**src/rtl/fetch_stage.sv**
```systemverilog
// Instruction fetch: one outstanding imem read, a registered output slot and a one-entry skid for decode stalls.
// Output appears one cycle after imem_valid; on stall the slot holds; branch_taken flushes and redirects.
module fetch_stage #(
  parameter int                ADDR_W   = 32,
  parameter int                INSTR_W  = 32,
  parameter logic [ADDR_W-1:0] RESET_PC = '0,
  parameter int                PC_STEP  = 4
) (
  input  logic               clk,
  input  logic               rst,
  output logic               imem_req,
  output logic [ADDR_W-1:0]  imem_addr,
  input  logic               imem_valid,
  input  logic [INSTR_W-1:0] imem_rdata,
  input  logic               decode_stall,
  input  logic               branch_taken,
  input  logic [ADDR_W-1:0]  branch_target,
  output logic               instr_valid,
  output logic [INSTR_W-1:0] instr,
  output logic [ADDR_W-1:0]  instr_pc,
  output logic [4:0]         opcode
);

  typedef enum logic [1:0] {S_FETCH, S_WAIT, S_HOLD} state_t;

  state_t             state, state_n;
  logic [ADDR_W-1:0]  pc, pc_n;
  logic [ADDR_W-1:0]  req_pc, req_pc_n;
  logic [ADDR_W-1:0]  instr_pc_n;
  logic [ADDR_W-1:0]  skid_pc, skid_pc_n;
  logic [INSTR_W-1:0] instr_n;
  logic [INSTR_W-1:0] skid_instr, skid_instr_n;
  logic               instr_valid_n;
  logic               discard, discard_n;
  logic               consume;

  assign consume   = instr_valid && !decode_stall;
  assign imem_req  = (state == S_FETCH) && !branch_taken && !rst;
  assign imem_addr = pc;
  // A bubble must decode as all-zero control, so the opcode is masked rather than the slot.
  assign opcode    = instr_valid ? instr[INSTR_W-1 -: 5] : 5'b00000;

  always_comb begin
    state_n       = state;
    pc_n          = pc;
    req_pc_n      = req_pc;
    instr_n       = instr;
    instr_pc_n    = instr_pc;
    instr_valid_n = instr_valid && !consume;
    skid_instr_n  = skid_instr;
    skid_pc_n     = skid_pc;
    discard_n     = discard;

    if (branch_taken) begin
      pc_n          = branch_target;
      instr_valid_n = 1'b0;
      skid_instr_n  = '0;
      skid_pc_n     = '0;
      // An in-flight read with no response yet must be swallowed when it arrives.
      if (state == S_WAIT && !imem_valid) begin
        discard_n = 1'b1;
        state_n   = S_WAIT;
      end else begin
        discard_n = 1'b0;
        state_n   = S_FETCH;
      end
    end else begin
      case (state)
        S_FETCH: begin
          req_pc_n = pc;
          pc_n     = pc + ADDR_W'(PC_STEP);
          state_n  = S_WAIT;
        end
        S_WAIT: begin
          if (imem_valid) begin
            state_n = S_FETCH;
            if (discard) begin
              discard_n = 1'b0;
            end else if (!instr_valid || consume) begin
              instr_n       = imem_rdata;
              instr_pc_n    = req_pc;
              instr_valid_n = 1'b1;
            end else begin
              skid_instr_n = imem_rdata;
              skid_pc_n    = req_pc;
              state_n      = S_HOLD;
            end
          end
        end
        S_HOLD: begin
          if (consume) begin
            instr_n       = skid_instr;
            instr_pc_n    = skid_pc;
            instr_valid_n = 1'b1;
            state_n       = S_FETCH;
          end
        end
        default: state_n = S_FETCH;
      endcase
    end
  end

  always_ff @(posedge clk) begin
    if (rst) begin
      state       <= S_FETCH;
      pc          <= RESET_PC;
      req_pc      <= '0;
      instr       <= '0;
      instr_pc    <= '0;
      instr_valid <= 1'b0;
      skid_instr  <= '0;
      skid_pc     <= '0;
      discard     <= 1'b0;
    end else begin
      state       <= state_n;
      pc          <= pc_n;
      req_pc      <= req_pc_n;
      instr       <= instr_n;
      instr_pc    <= instr_pc_n;
      instr_valid <= instr_valid_n;
      skid_instr  <= skid_instr_n;
      skid_pc     <= skid_pc_n;
      discard     <= discard_n;
    end
  end

endmodule

```
**config.mk**
```make
export PLATFORM = ihp-sg13g2
export DESIGN_NAME = fetch_stage
export DESIGN_NICKNAME = d
export VERILOG_FILES = /design/src/rtl/fetch_stage.sv
export SDC_FILE = /design/constraint.sdc
export NUM_CORES = 1
export LEC_CHECK = 0
export BUFFER_PORTS_ARGS = -buffer_cell sg13g2_buf_2
export CORE_MARGIN = 22
export CORE_UTILIZATION = 28
export DETAILED_ROUTE_END_ITERATION = 8
export PLACE_DENSITY = 0.51
export SLEW_MARGIN = 20
export SYNTH_ARGS = -nofsm -noshare
export SYNTH_HDL_FRONTEND = slang
export SYNTH_SLANG_ARGS = --single-unit
```
**constraint.sdc**
```tcl
create_clock -name clk -period 1.35 [get_ports clk]
set_clock_uncertainty 0.15 [all_clocks]
set_input_delay 0.27 -clock clk [delete_from_list [all_inputs] [get_ports clk]]
set_output_delay 0.27 -clock clk [all_outputs]
set_load 0.1 [all_outputs]
```
**ihp-sg13g2_excerpts/config.mk**
```make
# Excerpt of ihp-sg13g2/config.mk
# The design's config.mk overrides what is set with ?=.
export DONT_USE_CELLS += \
sg13g2_lgcp_1 \
sg13g2_sighold \
sg13g2_slgcp_1 \
sg13g2_dfrbp_2
export MIN_ROUTING_LAYER    ?= Metal2
export MAX_ROUTING_LAYER    ?= Metal5
```
**ihp-sg13g2_excerpts/tech.lef**
```lef
# Excerpt of ihp-sg13g2/lef/sg13g2_tech.lef
LAYER Metal1
  TYPE ROUTING ;
  DIRECTION HORIZONTAL ;
  PITCH 0.42 ;
  WIDTH 0.16 ;
END Metal1
LAYER Metal2
  TYPE ROUTING ;
  DIRECTION VERTICAL ;
  PITCH 0.48 ;
  WIDTH 0.20 ;
END Metal2
LAYER Metal3
  TYPE ROUTING ;
  DIRECTION HORIZONTAL ;
  PITCH 0.42 ;
  WIDTH 0.20 ;
END Metal3
LAYER Metal4
  TYPE ROUTING ;
  DIRECTION VERTICAL ;
  PITCH 0.48 ;
  WIDTH 0.20 ;
END Metal4
LAYER Metal5
  TYPE ROUTING ;
  DIRECTION HORIZONTAL ;
  PITCH 0.42 ;
  WIDTH 0.20 ;
END Metal5
# Excerpt of ihp-sg13g2/lef/sg13g2_stdcell.lef
SITE CoreSite
  CLASS CORE ;
  SIZE 0.48 BY 3.78 ;
END CoreSite
```
**ihp-sg13g2_excerpts/setRC.tcl**
```tcl
# Excerpt of ihp-sg13g2/setRC.tcl
# kohm/um and pF/um, for estimates until the routed wires are extracted.
set_layer_rc -layer Metal2 -resistance 2.53519E-03 -capacitance 1.69121E-04
set_layer_rc -layer Metal3 -resistance 1.54329E-03 -capacitance 1.82832E-04
set_layer_rc -layer Metal4 -resistance 6.31424E-04 -capacitance 1.66454E-04
set_layer_rc -layer Metal5 -resistance 6.84051E-04 -capacitance 8.57431E-05
set_wire_rc -signal -resistance 2.07259E-03 -capacitance 1.73072E-04
set_wire_rc -clock -resistance 2.48603E-03 -capacitance 1.44812E-04
```
**ihp-sg13g2_excerpts/cells.lib**
```liberty
/* Parts of the Liberty data used for synthesis and timing (excerpt, values as in the source).
   Cells: for some kinds of gate, the type with the most instances after synthesis (run 1). Some
   cells of the worst setup path after synthesis (run 1) are included. Some of that path's arcs have
   their delay table, with only the index points near the path's slews and loads. The other tables
   are samples, cut to their first index points. Other cells, attributes and tables are omitted. */
/* ihp-sg13g2/lib/sg13g2_stdcell_typ_1p20V_25C.lib */
library (sg13g2_stdcell_typ_1p20V_25C) {
  delay_model : table_lookup;
  capacitive_load_unit (1,pf);
  leakage_power_unit : "1pW";
  time_unit : "1ns";
  voltage_unit : "1V";
  nom_temperature : 25;
  nom_voltage : 1.2;
  operating_conditions (sg13g2_stdcell_typ_1p20V_25C) {
    process : 1;
    temperature : 25;
    voltage : 1.2;
  }
  lu_table_template (TIMING_DELAY_7x7ds1) {
    variable_1 : input_net_transition;
    variable_2 : total_output_net_capacitance;
  }
  power_lut_template (passive_POWER_7x1ds1) {
    variable_1 : input_transition_time;
  }
  cell (sg13g2_a21oi_1) {
    area : 9.072;
    cell_leakage_power : 114.477;
    pin (Y) {
      direction : "output";
      function : "!((A1*A2)+B1)";
      max_capacitance : 0.3;
    }
    pin (A1) {
      direction : "input";
      capacitance : 0.00301392;
      rise_capacitance : 0.00298592;
      fall_capacitance : 0.00304192;
    }
    pin (A2) {
      direction : "input";
      capacitance : 0.00304949;
      rise_capacitance : 0.00309582;
      fall_capacitance : 0.00300316;
    }
    pin (B1) {
      direction : "input";
      capacitance : 0.00287829;
      rise_capacitance : 0.0029488;
      fall_capacitance : 0.00280779;
    }
  }
  cell (sg13g2_buf_2) {
    area : 9.072;
    pin (X) {
      direction : "output";
      function : "A";
      max_capacitance : 0.6;
      timing () {
        related_pin : "A";
        timing_sense : positive_unate;
        timing_type : combinational;
        cell_fall (TIMING_DELAY_7x7ds1) {
          index_1 ("0.0186, 0.0966, 0.174");
          index_2 ("0.001, 0.0468");
          values ( \
            "0.0610477, 0.122568", \
            "0.0973287, 0.160149", \
            "0.121182, 0.185907" \
          );
        }
      }
    }
    pin (A) {
      direction : "input";
      capacitance : 0.00261926;
      rise_capacitance : 0.002663;
      fall_capacitance : 0.00257552;
    }
  }
  cell (sg13g2_dfrbpq_1) {
    area : 48.9888;
    cell_leakage_power : 510.516;
    pin (Q) {
      direction : "output";
      function : "IQ";
      max_capacitance : 0.3;
    }
    pin (CLK) {
      direction : "input";
      capacitance : 0.00276968;
      rise_capacitance : 0.00296935;
      fall_capacitance : 0.00253673;
      internal_power () {
        rise_power (passive_POWER_7x1ds1) {
          index_1 ("0.0186, 0.0966");
          values ( \
            "0.0110468, 0.0106605" \
          );
        }
      }
    }
    pin (D) {
      direction : "input";
      capacitance : 0.00141962;
      rise_capacitance : 0.00140953;
      fall_capacitance : 0.00142972;
    }
    pin (RESET_B) {
      direction : "input";
      capacitance : 0.00508666;
      rise_capacitance : 0.00509659;
      fall_capacitance : 0.00507838;
    }
    ff (IQ,IQN) {
      clear : "RESET_B'";
      clocked_on : "CLK";
      next_state : "D";
    }
  }
  cell (sg13g2_inv_1) {
    area : 5.4432;
    pin (Y) {
      direction : "output";
      function : "!(A)";
      max_capacitance : 0.3;
      timing () {
        related_pin : "A";
        timing_sense : negative_unate;
        timing_type : combinational;
        cell_rise (TIMING_DELAY_7x7ds1) {
          index_1 ("0.0186, 0.0966");
          index_2 ("0.001, 0.0234");
          values ( \
            "0.0205647, 0.0848969", \
            "0.0398334, 0.127379" \
          );
        }
      }
    }
    pin (A) {
      direction : "input";
      capacitance : 0.00286745;
      rise_capacitance : 0.0029192;
      fall_capacitance : 0.00281571;
    }
  }
  cell (sg13g2_nand2_1) {
    area : 7.2576;
    cell_leakage_power : 81.2456;
    pin (Y) {
      direction : "output";
      function : "!(A*B)";
      max_capacitance : 0.3;
      timing () {
        related_pin : "A";
        timing_sense : negative_unate;
        timing_type : combinational;
        cell_fall (TIMING_DELAY_7x7ds1) {
          index_1 ("0.0186, 0.0966, 0.174");
          index_2 ("0.001, 0.0234, 0.039");
          values ( \
            "0.0301493, 0.124142, 0.187883", \
            "0.0529312, 0.165599, 0.230177", \
            "0.0657727, 0.201198, 0.27019" \
          );
        }
      }
    }
    pin (A) {
      direction : "input";
      capacitance : 0.00288593;
      rise_capacitance : 0.00292764;
      fall_capacitance : 0.00284422;
    }
    pin (B) {
      direction : "input";
      capacitance : 0.00297812;
      rise_capacitance : 0.00309603;
      fall_capacitance : 0.0028602;
    }
  }
  cell (sg13g2_nor2_1) {
    area : 7.2576;
    cell_leakage_power : 82.9235;
    pin (Y) {
      direction : "output";
      function : "!(A+B)";
      max_capacitance : 0.3;
      timing () {
        related_pin : "B";
        timing_sense : negative_unate;
        timing_type : combinational;
        cell_rise (TIMING_DELAY_7x7ds1) {
          index_1 ("0.0186, 0.0966, 0.174");
          index_2 ("0.0648, 0.108, 0.18");
          values ( \
            "0.406183, 0.654438, 1.06774", \
            "0.442158, 0.690831, 1.10461", \
            "0.476635, 0.725244, 1.14" \
          );
        }
      }
    }
    pin (A) {
      direction : "input";
      capacitance : 0.00304068;
      rise_capacitance : 0.00301218;
      fall_capacitance : 0.00306918;
    }
    pin (B) {
      direction : "input";
      capacitance : 0.00291906;
      rise_capacitance : 0.00299277;
      fall_capacitance : 0.00284534;
    }
  }
}
```
* Use of the excerpt's cells after synthesis (run 1) *
cells by type
  library cell                   number  area of all instances (um^2)
  nand2_1                        227     1647.5
  dfrbpq_1                       196     9601.8
  nor2_1                         139     1008.8
  a21oi_1                        127     1152.1
  buf_2                          24      217.7
  inv_1                          11      59.9
  types not in the excerpt (25)  311     3619.7
  total                          1035    17307.5

* Slew, load and delay along the worst setup path after synthesis (run 1) *
Ideal clock, no wire load.

launch
  path type = in2reg
  input arrival = 0.2700 ns

arcs
  library cell  timing arc  edges         input transition (ns)  load (pF)  cell delay (ns)
  buf_2         A to X      fall to fall  0.0000                 0.0291     0.0899
  inv_1         A to Y      fall to rise  0.0560                 0.0204     0.0952
  nand2_1       A to Y      rise to fall  0.0940                 0.0153     0.1236
  nor2_1        B to Y      fall to rise  0.1054                 0.1027     0.6643
  a21o_1        A1 to X     rise to rise  0.8442                 0.0014     0.2574

at the end point
  arrival = 1.5003 ns
  data required time = 1.0763 ns
  slack = -0.4240 ns

==> results of run 1 <==
## power by group
group          internal (mW)  total [mW]  switching, mW
Combinational          0.647        1.79           1.14
Clock                   3.56        5.40           1.83
Sequential              8.13        8.21         0.0810
Total                   12.3        15.4           3.05
## final timing paths
check / slack [ns] / startpoint / to / cells past startpoint
min: 0.03 / rst / imem_addr[28]$_SDFFE_PP0P_ / 3
min reg2reg: 0.14 / skid_instr[26]$_SDFFE_PP0P_ / skid_instr[26]$_SDFFE_PP0P_ / 2
max: -0.20 / state[1]$_SDFFE_PP0P_ / imem_req / 6
max reg2reg: -0.11 / state[0]$_SDFFE_PP0P_ / instr[12]$_SDFFE_PP0P_ / 10
## layer usage
metal	vias up	global-route usage
Metal5	-	0
Metal4	2	0
Metal3	63	0.1082
Metal2	3732	0.1666
Metal1	4664	-
## per-stage QoR
| stage | util | TNS, ns | power, mW | instance area (µm²) | setup slack [ns] |
|---|---|---|---|---|---|
| after floorplan | - | -0.8574 | 9.303 | 19060 | -0.1201 |
| after global placement | 0.3564 | -4.330 | 9.787 | 21730 | -0.1008 |
| after detailed placement | 0.3565 | -7.990 | 9.792 | 21740 | -0.1410 |
| after CTS | 0.4169 | -6.565 | 15.49 | 25420 | -0.2552 |
| after global routing | 0.4241 | -19.88 | 15.91 | 25860 | -0.2997 |
| final | 0.4241 | -6.741 | 15.40 | 25860 | -0.2023 |
## registers in the layout, summed over array words and instances (netlist names)
name and count:
state 2, discard 1, req_pc 32, skid_instr 32
instr_valid 1, imem_addr 32, instr_pc 32, instr 32
skid_pc 32
## final cells by class
cell class	count	area, µm²	share of cell area
clock buffer	53	1533	0.05929
clock inverter	4	21.77	0.0008420
sequential	196	9653	0.3733
tie	196	1422	0.05501
multi-input combinational	744	7312	0.2828
inverter	11	59.88	0.002316
timing repair buffer	456	5855	0.2264
## cells by family after synthesis
kind of cell	count (synthesis)
AO/OA/AOI/OAI	157
XOR/XNOR	30
buffers and inverters	94
flip-flops	196
multiplexers	65
other	1
AND/OR/NAND/NOR	492
## critical path: stages, from the launching register on
cell and delay, ns:
dfrbpq_2 0.18, nor2_2 0.08, buf_8 0.09, buf_16 0.06, nand2_2 0.06, nor2_2 0.14, buf_16 0.13
## layout by cell type (no fill, tap or decap), types with 41 or more instances in the layout
master | Yosys | final
a21oi_1 | 127 | 118
buf_1 | 55 | 100
buf_2 | 24 | 186
buf_8 | 2 | 111
dfrbpq_1 | 196 | 168
dlygate4sd3_1 | 0 | 63
mux2_1 | 65 | 65
nand2_1 | 227 | 223
nor2_1 | 139 | 98
nor2_2 | 0 | 41
nor3_1 | 73 | 63
tiehi | 1 | 196
## timing repair
action	CTS	global route
setup buffers	28	15
pin swaps	24	20
resized for setup	159	52
hold buffers	63	0
hold endpoints to repair	75	0
setup endpoints to repair	149	198
==> flow_summary_export.csv, run 1 <==
group,metric,value,unit
run_status,status,"complete, but fails checks",
run_status,violations,"fanout limit, setup timing",
detailed_routing,wl_metal4,477,µm
detailed_routing,wire_per_inst,26.23,µm
global_routing,gr-total-overflow,0,
clock_network,insertion_delay,0.39,ns
sta,setup_ws,-0.2023,ns
global_routing,grt.total_usage,0.06720,
detailed_routing,drtAntennaViolNets,0,
sta,finalSetupViolations,104,
critical_path,cp.arrival,1.13,ns
detailed_routing,vias,8461,
global_routing,grt_first_pass_wirelength,65580,µm
critical_path,crit_required,0.93,ns
global_routing,first_global_vias,9142,
yosys,seq_area_frac_synth,0.5548,
sta,worst_pin_slew,0.2483,ns
yosys,yosysWarnings,1,
critical_path,worst-setup-path-type,"reg -> out",
yosys,synth_most_common_cell,"nand2_1",
clock_network,clkSlewWorstSetupHoldPaths,0.03,ns
sta,relSlewSlack,0.9010,
final_layout,drive_gt1_frac,0.2729,
place,placed_cells,1505,
global_routing,grt_max_degree,17,
detailed_routing,drcViolationCount,0,
yosys,synth_cells,1035,
yosys,ys.flop_type,"dfrbpq_1",
final_layout,area_growth,49.40,%
die,ios,172,
yosys,synth_comb_area_leader,"simple AND/OR/NAND/NOR gates",
yosys,synth_top_area_frac,0.5548,
final_layout,fillers,3745,
final_layout,antenna-diode-count,0,
sta,fin_crit,1.552,ns
clock_network,cts_tree,"done",
die,fp.dieArea,85630,µm²
sta,fin_crit_sh,1.150,
yosys,synth_commonest_cells,"nand2_1, dfrbpq_1, nor2_1",
yosys,synthSimpleGateAreaFrac,0.2237,
clock_network,cts_sinks,196,
die,initial_utilization,0.2839,
final_layout,fin_nets,1723,
detailed_routing,routed.top_layer,"Metal5",
sta,timing.fmax,644.2,MHz
die,taps,0,
sta,hold_slack,0.03488,ns
critical_path,crit_fanout,2,
critical_path,end_kind,"output port",
die,fp.dieW,292.6,µm
yosys,yosysUniqueCellTypes,31,
yosys,yosysTopAreaCell,"dfrbpq_1",
clock_network,cts_max_level,5,
clock_network,cts-buffers-inserted,49,
detailed_routing,drt-pass1-iter-count,4,
yosys,synth_compound_area_frac,0.08428,
place,gp_congestion,0.5226,
detailed_routing,first_iter_violations,303,
sta,rsz0062_at_grt,"yes",
yosys,yosys.area_share.xor_xnor,0.02516,
power,powerDensity,595.5,nW/µm²
final_layout,finalNonFillerCells,1660,
detailed_routing,vias_per_cell,5.097,
die,coreArea,60970,µm²
flow_run,max_cap_viol_count,0,
die,fp.dieH,292.6,µm
sta,drv_fanout,1,
detailed_routing,wl,43550,µm
global_routing,antenna_found_initial,0,
clock_network,cts-root-buf,"buf_8",
sta,final_hold_viol_count,0,
detailed_routing,wl_metal2,24080,µm
detailed_routing,metal3WireLength,18980,µm
critical_path,cp-start-kind,"flip-flop",
sta,finalMaxSlewViolations,0,
yosys,ys_seq_elements,196,
clock_network,clock_path_buffers,3,
worst_hold_path,hold_class,"in -> reg",
place,place_hpwl,33940,µm
yosys,synth_area_per_cell,16.72,µm²
yosys,synth_area_leaders,"dfrbpq_1, nand2_1, mux2_1",
yosys,netlist_area,17310,µm²
power,vdd_drop_max,0.009001,V
die,rows,65,
yosys,synth_mux_area_frac,0.06814,
place,io_buffers,171,
power,leakagePower,2369,nW
(Power assumes the default switching activity.)
==> run 2, diff against run 1 <==
Settings changed: CTS_BUF_LIST set to sg13g2_buf_16.
==> run 2 against run 1 <==
The flow still finishes with violations (fanout limit, setup timing). Clock power increased by 38%. Sequential power barely moved. Final cell count is 0.36% lower. Register-to-register slack about the same. Via count increased by 0.56%. Combinational power up 2%. Total power increased by 14%. Critical path type unchanged. Critical endpoint unchanged. Highest routed layer is now Metal4.
==> flow_summary_export.csv, run 2 (synthesis gave the netlist of run 1 again) <==
group,metric,value,unit
detailed_routing,vias,8508,
die,initial_utilization,0.2839,
power,power.switching,3.435,mW
final_layout,drive_gt1_frac,0.3676,
place,place_hpwl,33940,µm
final_layout,antenna-diode-count,0,
critical_path,worstReg2RegEnd,"instr_pc[19]$_SDFFE_PP0P_",
final_layout,fillers,3625,
sta,relSlewSlack,0.8995,
detailed_routing,drcViolationCount,0,
place,gp_congestion,0.5226,
die,fp.dieArea,85630,µm²
final_layout,fin_nets,1717,
critical_path,worstRegToRegCells,9,
die,ios,172,
sta,tns,-6.761,ns
sta,finalMaxSlewViolations,0,
detailed_routing,wl,44480,µm
final_layout,mostFrequentLayoutCells,"buf_2, tiehi, nand2_1",
critical_path,end_kind,"output port",
global_routing,gr-total-overflow,0,
detailed_routing,first_iter_violations,329,
clock_network,clock_path_buffers,3,
sta,hold_slack,0.03986,ns
power,power.share.clock,0.425,
critical_path,cp.arrival,1.04,ns
clock_network,cts_tree,"done",
place,placed_cells,1505,
global_routing,grt_first_pass_wirelength,66610,µm
final_layout,final_common_cell,"buf_2",
sta,worst_pin_slew,0.2519,ns
worst_hold_path,whs_path_depth,3,
place,io_buffers,171,
sta,fin_crit,1.464,ns
die,taps,0,
global_routing,grt_max_degree,17,
critical_path,crit_required,0.93,ns
sta,drv_fanout,1,
critical_path,worstReg2RegStart,"state[0]$_SDFFE_PP0P_",
clock_network,cts_max_level,5,
worst_hold_path,hold_start,"branch_target[18]",
power,vdd_drop_max,0.01069,V
detailed_routing,drtAntennaViolNets,0,
clock_network,cts-buffers-inserted,49,
power,switching_share,0.1963,
die,fp.dieH,292.6,µm
clock_network,insertion_delay,0.30,ns
run_status,status,"complete, but fails checks",
global_routing,use_metal4,0,
critical_path,regToRegSetupSlack,-0.10,ns
run_status,violations,"fanout limit, setup timing",
detailed_routing,drt-pass1-iter-count,4,
sta,final_hold_viol_count,0,
sta,finalSetupViolations,133,
critical_path,cp-start-kind,"flip-flop",
clock_network,cts-root-buf,"buf_16",
worst_hold_path,hold_class,"in -> reg",
detailed_routing,vias_per_cell,5.144,
die,rows,65,
critical_path,crit_fanout,2,
global_routing,use_metal3,0.1085,
sta,timing.fmax,683.2,MHz
die,coreArea,60970,µm²
worst_hold_path,min_to,"imem_addr[18]$_SDFFE_PP0P_",
final_layout,area_growth,58.36,%
power,comb_power_share,0.104,
die,fp.dieW,292.6,µm
sta,rsz0062_at_grt,"yes",
global_routing,grt.total_usage,0.06851,
global_routing,grt_busiest_layer,"Metal2",
flow_run,max_cap_viol_count,0,
global_routing,antenna_found_initial,0,
power,leakagePower,2314,nW
sta,setup_ws,-0.1137,ns
global_routing,grt_use_metal2,0.1721,
detailed_routing,wire_per_inst,26.89,µm
power,powerDensity,638.6,nW/µm²
clock_network,clkSlewWorstSetupHoldPaths,0.02,ns
final_layout,finalNonFillerCells,1654,
sta,fin_crit_sh,1.084,
power,seqPwrFrac,0.470,
critical_path,worst-setup-path-type,"reg -> out",
clock_network,cts_sinks,196,
power,p_int,14.07,mW
global_routing,first_global_vias,9178,
final_layout,final_util,0.4495,
run 2: layer usage:
layer,routed length [µm],part of all wire,vias up
Metal1,-,-,4654
Metal2,24890,0.56,3793
Metal3,19210,0.43,61
Metal4,377,0.0085,0
Metal5,0,0,-
run 2: repair_timing:
| item | 4_1_cts | 5_1_grt |
|---|---|---|
| endpoints found under the hold margin | 45 | 0 |
| hold buffers | 45 | 0 |
| endpoints found under the setup margin | 130 | 182 |
| gates resized for setup | 307 | 52 |
| setup buffers | 36 | 19 |
| pin swaps | 128 | 24 |
run 2: worst max path at each step:
stage | from | end | slack (ns) | cells after the start
6_report | state[1]$_SDFFE_PP0P_ | imem_req | -0.11 | 6
5_1_grt | state[0]$_SDFFE_PP0P_ | imem_req | -0.21 | 6
3_5_place_dp | state[0]$_SDFFE_PP0P_ | instr_pc[25]$_SDFFE_PP0P_ | -0.14 | 8
3_3_place_gp | state[0]$_SDFFE_PP0P_ | instr_pc[25]$_SDFFE_PP0P_ | -0.10 | 8
4_1_cts | state[0]$_SDFFE_PP0P_ | imem_req | -0.18 | 6
2_1_floorplan | imem_addr[19]$_SDFFE_PP0P_ | imem_addr[28]$_SDFFE_PP0P_ | -0.12 | 6
run 2: cell type report:
class	instances	area, µm²	area share
multi-input combinational	744	8043	0.2935
clock inverter	8	43.55	0.001589
inverter	11	59.88	0.002185
timing repair buffer	450	5964	0.2176
tie	196	1422	0.05190
clock buffer	49	2223	0.08109
sequential	196	9653	0.3522
run 2: power groups by stage:
stage	registers, mW	clock network (mW)	logic (mW)
after floorplan	8.84	0	0.464
after global placement	8.28	0	1.51
after detailed placement	8.28	0	1.51
after CTS	8.23	7.55	1.80
after global routing	8.25	7.79	1.95
final	8.23	7.44	1.83
run 2: metrics by stage:
stage	instance area (µm²)	worst slack [ns]	total power, mW
after floorplan	19060	-0.1201	9.303
after global placement	21730	-0.1008	9.787
after detailed placement	21740	-0.1410	9.792
after CTS	26970	-0.1778	17.59
after global routing	27410	-0.2131	18.00
final	27410	-0.1137	17.50
run 2: critical path, stage by stage (launching register included):
cell and delay, ns:
dfrbpq_2 0.18, nor2_2 0.08, buf_8 0.09, buf_16 0.06, nand2_2 0.06, nor2_2 0.14
buf_16 0.13
